[src/rtl/harvos_pkg.sv]
// Shared definitions for the HarvOS MMU page-table-walk path.
// Holds the walk-port state encoding so MMU-level testbenches can probe
// the port's state, and the default response timeout.
package harvos_pkg;

  // Response timeout, in cycles, used when the instantiating level does not override it.
  localparam int unsigned PTW_TIMEOUT_DEFAULT = 255;

  typedef enum logic [2:0] {
    PTW_IDLE  = 3'd0,
    PTW_REQ   = 3'd1,
    PTW_WAIT  = 3'd2,
    PTW_RESP  = 3'd3,
    PTW_DRAIN = 3'd4
  } ptw_state_e;

endpackage

[src/rtl/ptw_mem_port.sv]
// Page-table-walk memory port.
// Turns each PTE fetch from the MMU walker into a single read on the system
// memory bus, after checking that the PTE address is word-aligned and inside
// the configured page-table window [cfg_pt_lo, cfg_pt_hi).
//
// Ports:
//   clk, rst_n                         clock, async active-low reset
//   ptw_req / ptw_addr                 MMU PTE read request (level) and address
//   ptw_rdata / ptw_rvalid / ptw_fault one-cycle response to the MMU
//   ptw_flush                          abort the in-flight walk
//   cfg_pt_lo / cfg_pt_hi              permitted PTE window
//   mem_req / mem_addr / mem_gnt       bus request channel
//   mem_rvalid / mem_rdata / mem_err   bus response channel
//   fault_cnt                          saturating count of faults reported
//
// Exactly one bus read is outstanding at a time. A bus read whose walk was
// aborted or timed out after grant is swallowed in DRAIN so that its late
// response can never be mistaken for the answer to a later walk.
module ptw_mem_port
  import harvos_pkg::*;
#(
  parameter int unsigned TIMEOUT_CYCLES = PTW_TIMEOUT_DEFAULT
) (
  input  logic        clk,
  input  logic        rst_n,
  input  logic        ptw_req,
  input  logic [31:0] ptw_addr,
  output logic [31:0] ptw_rdata,
  output logic        ptw_rvalid,
  output logic        ptw_fault,
  input  logic        ptw_flush,
  input  logic [31:0] cfg_pt_lo,
  input  logic [31:0] cfg_pt_hi,
  output logic        mem_req,
  output logic [31:0] mem_addr,
  input  logic        mem_gnt,
  input  logic        mem_rvalid,
  input  logic [31:0] mem_rdata,
  input  logic        mem_err,
  output logic [15:0] fault_cnt
);

  localparam logic [15:0] TIMEOUT_VAL = TIMEOUT_CYCLES[15:0];

  ptw_state_e  state_q, state_d;
  logic [31:0] addr_q, addr_d;
  logic [31:0] rdata_q, rdata_d;
  logic        fault_q, fault_d;
  logic        kill_q, kill_d;       // flush seen while waiting for grant
  logic        drain_q, drain_d;     // RESP must be followed by DRAIN (timed out after grant)
  logic [15:0] timer_q, timer_d;
  logic [15:0] fault_cnt_q, fault_cnt_d;

  logic addr_ok;
  logic timer_hit;
  logic kill_now;

  // Inline window and alignment check on the incoming PTE address.
  assign addr_ok = (ptw_addr[1:0] == 2'b00) &&
                   (ptw_addr >= cfg_pt_lo) &&
                   (ptw_addr <  cfg_pt_hi);

  assign timer_hit = (timer_q == TIMEOUT_VAL);
  assign kill_now  = kill_q | ptw_flush;

  // NOTE: every variable is given its hold value first so that no path through
  // the case statement leaves one unassigned, which would infer a latch.
  always_comb begin
    state_d     = state_q;
    addr_d      = addr_q;
    rdata_d     = rdata_q;
    fault_d     = fault_q;
    kill_d      = kill_q;
    drain_d     = drain_q;
    timer_d     = timer_q;
    fault_cnt_d = fault_cnt_q;

    unique case (state_q)
      PTW_IDLE: begin
        if (ptw_req) begin
          addr_d  = ptw_addr;
          kill_d  = 1'b0;
          drain_d = 1'b0;
          if (!addr_ok) begin
            state_d = PTW_RESP;
            fault_d = 1'b1;
            rdata_d = '0;
          end else begin
            state_d = PTW_REQ;
            timer_d = '0;
          end
        end
      end

      PTW_REQ: begin
        timer_d = timer_q + 16'd1;
        kill_d  = kill_now;
        // Timeout wins over a same-cycle grant; the grant still decides
        // whether a bus response is owed and must be drained.
        if (timer_hit) begin
          if (kill_now) begin
            state_d = mem_gnt ? PTW_DRAIN : PTW_IDLE;
            timer_d = '0;
            kill_d  = 1'b0;
          end else begin
            state_d = PTW_RESP;
            fault_d = 1'b1;
            rdata_d = '0;
            drain_d = mem_gnt;
          end
        end else if (mem_gnt) begin
          if (kill_now) begin
            state_d = PTW_DRAIN;
            timer_d = '0;
            kill_d  = 1'b0;
          end else begin
            state_d = PTW_WAIT;
          end
        end
      end

      PTW_WAIT: begin
        timer_d = timer_q + 16'd1;
        if (ptw_flush) begin
          // A response arriving with the flush is already consumed; otherwise
          // it is still owed and gets swallowed in DRAIN.
          state_d = mem_rvalid ? PTW_IDLE : PTW_DRAIN;
          timer_d = '0;
        end else if (mem_rvalid) begin
          // A response on the very cycle the timer expires is still accepted.
          state_d = PTW_RESP;
          fault_d = mem_err;
          rdata_d = mem_err ? 32'h0 : mem_rdata;
        end else if (timer_hit) begin
          state_d = PTW_RESP;
          fault_d = 1'b1;
          rdata_d = '0;
          drain_d = 1'b1;
        end
      end

      PTW_RESP: begin
        state_d = drain_q ? PTW_DRAIN : PTW_IDLE;
        drain_d = 1'b0;
        timer_d = '0;
        if (fault_q && (fault_cnt_q != 16'hFFFF)) begin
          fault_cnt_d = fault_cnt_q + 16'd1;
        end
      end

      PTW_DRAIN: begin
        timer_d = timer_q + 16'd1;
        if (mem_rvalid || timer_hit) begin
          state_d = PTW_IDLE;
        end
      end

      default: state_d = PTW_IDLE;
    endcase
  end

  // NOTE: state registers use non-blocking assignments so every flop samples
  // the pre-edge value of every other flop, independent of statement order.
  always_ff @(posedge clk or negedge rst_n) begin
    if (!rst_n) begin
      state_q     <= PTW_IDLE;
      addr_q      <= '0;
      rdata_q     <= '0;
      fault_q     <= 1'b0;
      kill_q      <= 1'b0;
      drain_q     <= 1'b0;
      timer_q     <= '0;
      fault_cnt_q <= '0;
    end else begin
      state_q     <= state_d;
      addr_q      <= addr_d;
      rdata_q     <= rdata_d;
      fault_q     <= fault_d;
      kill_q      <= kill_d;
      drain_q     <= drain_d;
      timer_q     <= timer_d;
      fault_cnt_q <= fault_cnt_d;
    end
  end

  // All outputs are registers or decodes of the registered state.
  assign mem_req    = (state_q == PTW_REQ);
  assign mem_addr   = addr_q;
  assign ptw_rvalid = (state_q == PTW_RESP);
  assign ptw_rdata  = rdata_q;
  assign ptw_fault  = fault_q;
  assign fault_cnt  = fault_cnt_q;

endmodule

[config.mk]
export PLATFORM = ihp-sg13g2
export DESIGN_NAME = ptw_mem_port
export DESIGN_NICKNAME = d
export VERILOG_FILES = /design/src/rtl/harvos_pkg.sv /design/src/rtl/ptw_mem_port.sv
export SDC_FILE = /design/constraint.sdc
export NUM_CORES = 1
export LEC_CHECK = 0
export BUFFER_PORTS_ARGS = -buffer_cell sg13g2_buf_2
export CAP_MARGIN = 25
export CELL_PAD_IN_SITES_DETAIL_PLACEMENT = 1
export CELL_PAD_IN_SITES_GLOBAL_PLACEMENT = 1
export CORE_ASPECT_RATIO = 1.25
export CORE_MARGIN = 20
export CORE_UTILIZATION = 45
export CTS_CLUSTER_SIZE = 6
export DETAILED_ROUTE_END_ITERATION = 12
export PLACE_DENSITY_LB_ADDON = 0.1
export REMOVE_ABC_BUFFERS = 1
export SLEW_MARGIN = 20
export SYNTH_ARGS = -nofsm -noshare
export SYNTH_HDL_FRONTEND = slang
export SYNTH_SLANG_ARGS = --single-unit
[constraint.sdc]
create_clock -name clk -period 5.2 [get_ports clk]
set_input_delay 0.52 -clock clk [delete_from_list [all_inputs] [get_ports clk]]
set_output_delay 0.52 -clock clk [all_outputs]
set_load 0.02 [all_outputs]
==> metrics.txt, run 1 <==
Clock Tree Root=buf_8; most used cell, CP=buf_1; Antenna diodes=0; Clk pwr share=roughly 23%; input/output buffers=217; initial antenna violation count=0; min Tclk post-route=2.72 ns; DR vias=6968; Critical R2R Capture=mem_addr[21]; Seq/Total Area, Yosys=38.7%; number of fill cells in the layout=around 2000; placed cell area=14500 um2; Critical Path RT=between 5 and 6 ns; initial core utilization=between 40% and 50%; worst-skew pair later-pin latency=about 0.30 ns; worst setup path endpoint=mem_addr[21]; hold violation count in the final report=0; RSZ-0062 raised after global routing=false; Top Family by Delay on Critical Path=simple AND/OR/NAND/NOR gates; largest net degree at the start of global routing=17; global placement routability congestion=0.558; Max FO, Critical Path=8; Max-Cap Viols=0; total grt overflow=0; largest stage delay on the critical path=0.57 ns; failing checks=fanout limit; post-CTS resize count=0; Final Cell Area=around 15000 um2; Sw Share=between 20% and 30%; Final Net Count=1259; Post-Syn Area=12900 um2; Slew HR=73.0%; worst reg2reg path startpoint=timer_q[1]; Metal2 WL=18700 um; Post-route DRC=0; Initial DRC Count=between 300 and 400; CP Depth=8; Ports=218; CTS sink count=102; Chip Height=229 um; Vias/cell=6.16; CP endpoint kind=register; Tcrit/Tclk final=52.4%; Worst Hold Class=register to register; Tap Count=0; max-fanout violation count=1; Main synth FF type=dfrbpq_1; Final TNS setup=0 ns; Reg power frac=46.0%; routed len/inst=between 30 and 40 um; Critical Path AT=around 2.9 ns; Pint=between 0.002 and 0.0025 W; critical path class=register to register; CTS tree=built; final setup vio count=0; share of layout cells above drive strength 1=23.7%; Power Density=206 nW/um2; total CTS buffers=17; die area=between 40000 and 50000 um2; Synth cell types=33; level count of the clock H-tree=4; fmax=0.367 GHz; Max Root-Sink Buffers=2; Buf/Inv on CP=2; Layout area overhead=18.8%; Yosys Warn Count=1; fin util=between 50% and 60%; worst-margin pin slew=~0.68 ns; cells after synthesis=887; sw power=roughly 0.00094 W; Mean Syn Cell Area=roughly 15 um2; VDD IR max=11300 uV; r2r worst-path depth=8; DPL Wire Length=28100 um; postcts setup bufs=0; Lkg Pwr=762 nW; Final Skew=0.00970 ns; WL Metal4=336 um; Crit-path slowest cell=nor3_1; Slew Limit Fails=0; row count=49; Metal3 wire length=15000 um; total track usage=around a tenth; core area=28000 um2; synthesized flop and latch total=102; DR pass1 iterations=4; minimum hold slack=approximately 0.3 ns; R2R Setup Slk=2.48 ns; Combinational Power Share=between 30% and 40%; startpoint type of the worst setup path=register; status=finished, violations left; Worst-path clk slew=0.03 ns; Horiz. Die Dim=roughly 190 um; post-route ant nets=0; CP Launch Point=timer_q[1]; first-pass GRT wire length=51700 um; crit-path cells=nand4_1 > nor4_2 > and4_1 > o21ai_1 > nor3_1 > buf_1 > buf_1 > mux2_1; vias in the first global route=7305; DRT Wirelength=34000 um; cts hold-fix bufs=0
==> area by class of cell <==
| type | count | area, um2 | area share, % |
|---|---|---|---|
| Clock buffer | 17 | 749 | 4.88 |
| Multi-Input combinational cell | 668 | 6800 | 44.3 |
| Sequential cell | 102 | 5000 | 32.6 |
| Inverter | 40 | 218 | 1.42 |
| Timing Repair Buffer | 295 | 2530 | 16.5 |
| Clock inverter | 10 | 54.4 | 0.355 |
==> stage by stage <==
step                      power [W]  instances  setup slack, ns
final                       0.00317       1132             2.48
after global routing        0.00332       1132             2.24
after CTS                   0.00319       1132             2.47
after detailed placement    0.00247       1105             2.45
after global placement      0.00245       1105             2.50
after floorplan             0.00206        810             1.94
==> registers in the layout, summed over array words and instances (netlist names) <==
register / flops
drain_q: 1
fault_cnt: 16
kill_q: 1
state_q: 3
mem_addr: 32
ptw_fault: 1
timer_q: 16
ptw_rdata: 32
==> per-layer routing <==
metal	vias to the layer above	part of all wire, %	global-route usage [%]
Metal5	-	0	0
Metal4	0	0.99	0.134
Metal3	72	44	15.6
Metal2	3242	55	26.7
Metal1	3654	-	-
==> power groups by stage <==
stage	registers (W)	logic, W	clock network [W]
global route	0.00148	0.00110	0.000751
CTS	0.00146	0.00101	0.000723
finish	0.00146	0.000999	0.000712
global placement	0.00146	0.000990	0
detailed placement	0.00146	0.00101	0
floorplan	0.00156	0.000501	0
==> cell families after synthesis <==
group | after synthesis | share of synthesized area, %
XOR/XNOR | 39 | 4.38
multiplexers | 34 | 4.79
buffers and inverters | 117 | 8.76
flip-flops | 102 | 38.7
AND/OR/NAND/NOR | 449 | 32.1
AO/OA/AOI/OAI | 146 | 11.3
==> synth_stat cells, types with 7 or more instances <==
cell	count	area share, %
nand3_1	105	7.4
dfrbpq_1	102	39
nand2_1	73	4.1
o21ai_1	59	4.1
a21oi_1	53	3.7
buf_1	53	3.0
nand4_1	48	4.0
nor2b_1	44	3.1
inv_1	40	1.7
nor2_1	37	2.1
nand2b_1	34	2.4
mux2_1	33	4.6
nand2_2	30	2.5
a221oi_1	20	2.2
and2_1	20	1.4
xor2_1	20	2.2
xnor2_1	19	2.1
nor3_1	18	1.3
nor4_1	15	1.3
buf_2	13	0.91
a22oi_1	10	0.84
buf_16	7	2.5
==> how the worst min path moves through the flow <==
stage,from,endpoint,depth (start not counted)
6_report,fault_cnt[8],fault_cnt[8],1
5_1_grt,fault_cnt[8],fault_cnt[8],1
4_1_cts,fault_cnt[2],fault_cnt[2],1
3_5_place_dp,fault_cnt[8],fault_cnt[8],1
3_3_place_gp,fault_cnt[5],fault_cnt[5],1
2_1_floorplan,drain_q,drain_q,2
==> cells in the final DEF (no fill, tap or decap), types with 2 or more instances in the layout <==
cell / netlist / routed
buf_2: 13 / 217
nand3_1: 105 / 105
dfrbpq_1: 102 / 102
buf_1: 53 / 78
nand2_1: 73 / 73
o21ai_1: 59 / 59
a21oi_1: 53 / 53
inv_1: 40 / 50
nand4_1: 48 / 48
nor2b_1: 44 / 44
nor2_1: 37 / 37
nand2b_1: 34 / 34
mux2_1: 33 / 33
nand2_2: 30 / 30
xor2_1: 20 / 20
a221oi_1: 20 / 20
and2_1: 20 / 20
xnor2_1: 19 / 19
nor3_1: 18 / 18
buf_16: 7 / 16
nor4_1: 15 / 15
a22oi_1: 10 / 10
nand3b_1: 6 / 6
and3_1: 5 / 5
and4_1: 5 / 5
or2_1: 4 / 4
a21o_1: 4 / 4
nor4_2: 2 / 2
Power figures use the tool's default switching activity.
==> run 2, diff against run 1 <==
--- a/config.mk
+++ b/config.mk
@@ -11,7 +11,7 @@
 export CELL_PAD_IN_SITES_GLOBAL_PLACEMENT = 1
 export CORE_ASPECT_RATIO = 1.25
 export CORE_MARGIN = 20
-export CORE_UTILIZATION = 45
+export CORE_UTILIZATION = 42
 export CTS_CLUSTER_SIZE = 6
 export DETAILED_ROUTE_END_ITERATION = 12
 export PLACE_DENSITY_LB_ADDON = 0.1
==> constraint.sdc (replaced) <==
create_clock -name clk -period 2.7 [get_ports clk]
set_input_delay 0.27 -clock clk [delete_from_list [all_inputs] [get_ports clk]]
set_output_delay 0.27 -clock clk [all_outputs]
set_load 0.02 [all_outputs]
==> metrics.txt, run 2 (synthesized netlist as in run 1, its figures left out) <==
area of the multi-input gates=6800 um2; initial core utilization=between 40% and 50%; final setup vio count=0; worst reg2reg path startpoint=timer_q[1]; CTS tree=built; Chip Height=236 um; share of layout cells above drive strength 1=between 20% and 30%; Post-route DRC=0; Metal2 WL=approximately 19000 um; commonest non-fill, non-tap cell in the layout=buf_2; worst-skew pair later-pin latency=0.30 ns; Worst-path clk slew=0.03 ns; number of fill cells in the layout=2172; Power Density=400 nW/um2; DR vias=7005; Horiz. Die Dim=197 um; Worst Hold Class=input port to register; Vias/cell=just over 6; minimum hold slack=about 0.17 ns; status=finished, violations left; Reg area=about 5000 um2; routed len/inst=31.0 um; total CTS buffers=17; Tcrit/Tclk final=82.7%; vias in the first global route=7401; first-pass GRT wire length=53200 um; Ports=218; postcts setup bufs=0; Critical Path RT=roughly 2.9 ns; DRT Wirelength=35200 um; post-route ant nets=0; Max-Cap Viols=0; CP Launch Point=timer_q[1]; level count of the clock H-tree=4; Final Skew=0.00454 ns; cts hold-fix bufs=0; hold violation count in the final report=0; DR pass1 iterations=4; Slew HR=82.2%; fin util=roughly half; Tap Count=0; beginning of the worst hold path=mem_rdata[0]; fmax=0.448 GHz; die area=about 46000 um2; DPL Wire Length=a little under 30000 um; startpoint type of the worst setup path=register; largest net degree at the start of global routing=17; Initial DRC Count=333; Max FO, Critical Path=8; critical path class=register to register; Max Root-Sink Buffers=2; row count=51; Clock Tree Root=buf_8; global placement routability congestion=0.575; total grt overflow=0; Layout area overhead=19.2%; Final Net Count=1263; total track usage=10.0%; WL Metal4=590 um; core area=30200 um2; worst-margin pin slew=0.447 ns; initial antenna violation count=0; min Tclk post-route=2.23 ns; Slew Limit Fails=0; RSZ-0062 raised after global routing=false; VDD IR max=5880 uV; Metal3 wire length=approximately 16000 um; max-fanout violation count=1; Critical Path AT=2.41 ns; most frequent cells in the layout=buf_2, nand3_1, dfrbpq_1, buf_1, nand2_1; failing checks=fanout limit; Antenna diodes=0; CTS sink count=102; Lkg Pwr=898 nW; input/output buffers=217; CP endpoint kind=register; post-CTS resize count=0
run 2: cell types whose count changed in the layout (fill, tap and decap cells not counted):
cell	change
buf_1	-2
buf_2	+5
buf_8	+1
run 2: path summary, 6_finish.rpt:
kind | to | cells after the start | slack (ns)
hold reg to reg | fault_cnt[8] | 1 | 0.29
setup / recovery | ptw_rdata[24] | 9 | 0.47
min in group asynchronous | drain_q | 1 | 0.24
hold / removal | ptw_rdata[0] | 3 | 0.17
setup reg to reg | ptw_rdata[24] | 9 | 0.47
max in group asynchronous | mem_addr[19] | 4 | 1.70
run 2: final cells by class:
| cell class | count | area share, % |
|---|---|---|
| flip-flops and latches | 102 | 32.4 |
| clock buffers | 17 | 4.86 |
| multi-input cells | 668 | 44.1 |
| clock inverters | 10 | 0.353 |
| inverters | 40 | 1.41 |
| repair buffers | 299 | 16.8 |
run 2: power breakdown:
| part | total, W | switching (W) | internal [W] |
|---|---|---|---|
| clock | 0.00138 | 0.000477 | 0.000898 |
| sequential | 0.00280 | 0.000190 | 0.00261 |
| combinational | 0.00198 | 0.00119 | 0.000789 |
run 2: worst max-delay path: stages, from the launching register on:
cell and delay [ns]:
dfrbpq_1 0.25, nand4_1 0.29, nor4_2 0.28, nand4_1 0.31, nor4_2 0.18, o21ai_1 0.15, nor2_2 0.23, buf_1 0.23
nand3_1 0.13, nand3_1 0.06
run 2: routing by layer:
metal   GRT usage [%]  vias up  share of wire (%)
Metal1              -     3669                  -
Metal2           25.3     3246                 54
Metal3           15.9       88                 45
Metal4              0        2                1.7
Metal5              0        -              0.014
run 2: per-stage QoR:
step	TNS [ns]	instance area, um2	setup WS (ns)	total power (W)	cells
after detailed placement	0	14600	0.344	0.00481	1109
after CTS	0	15400	0.486	0.00621	1136
after global routing	0	15400	0.251	0.00644	1136
after global placement	0	14600	0.376	0.00477	1109
final	0	15400	0.467	0.00616	1136
after floorplan	-18.94	12000	-0.561	0.00396	810
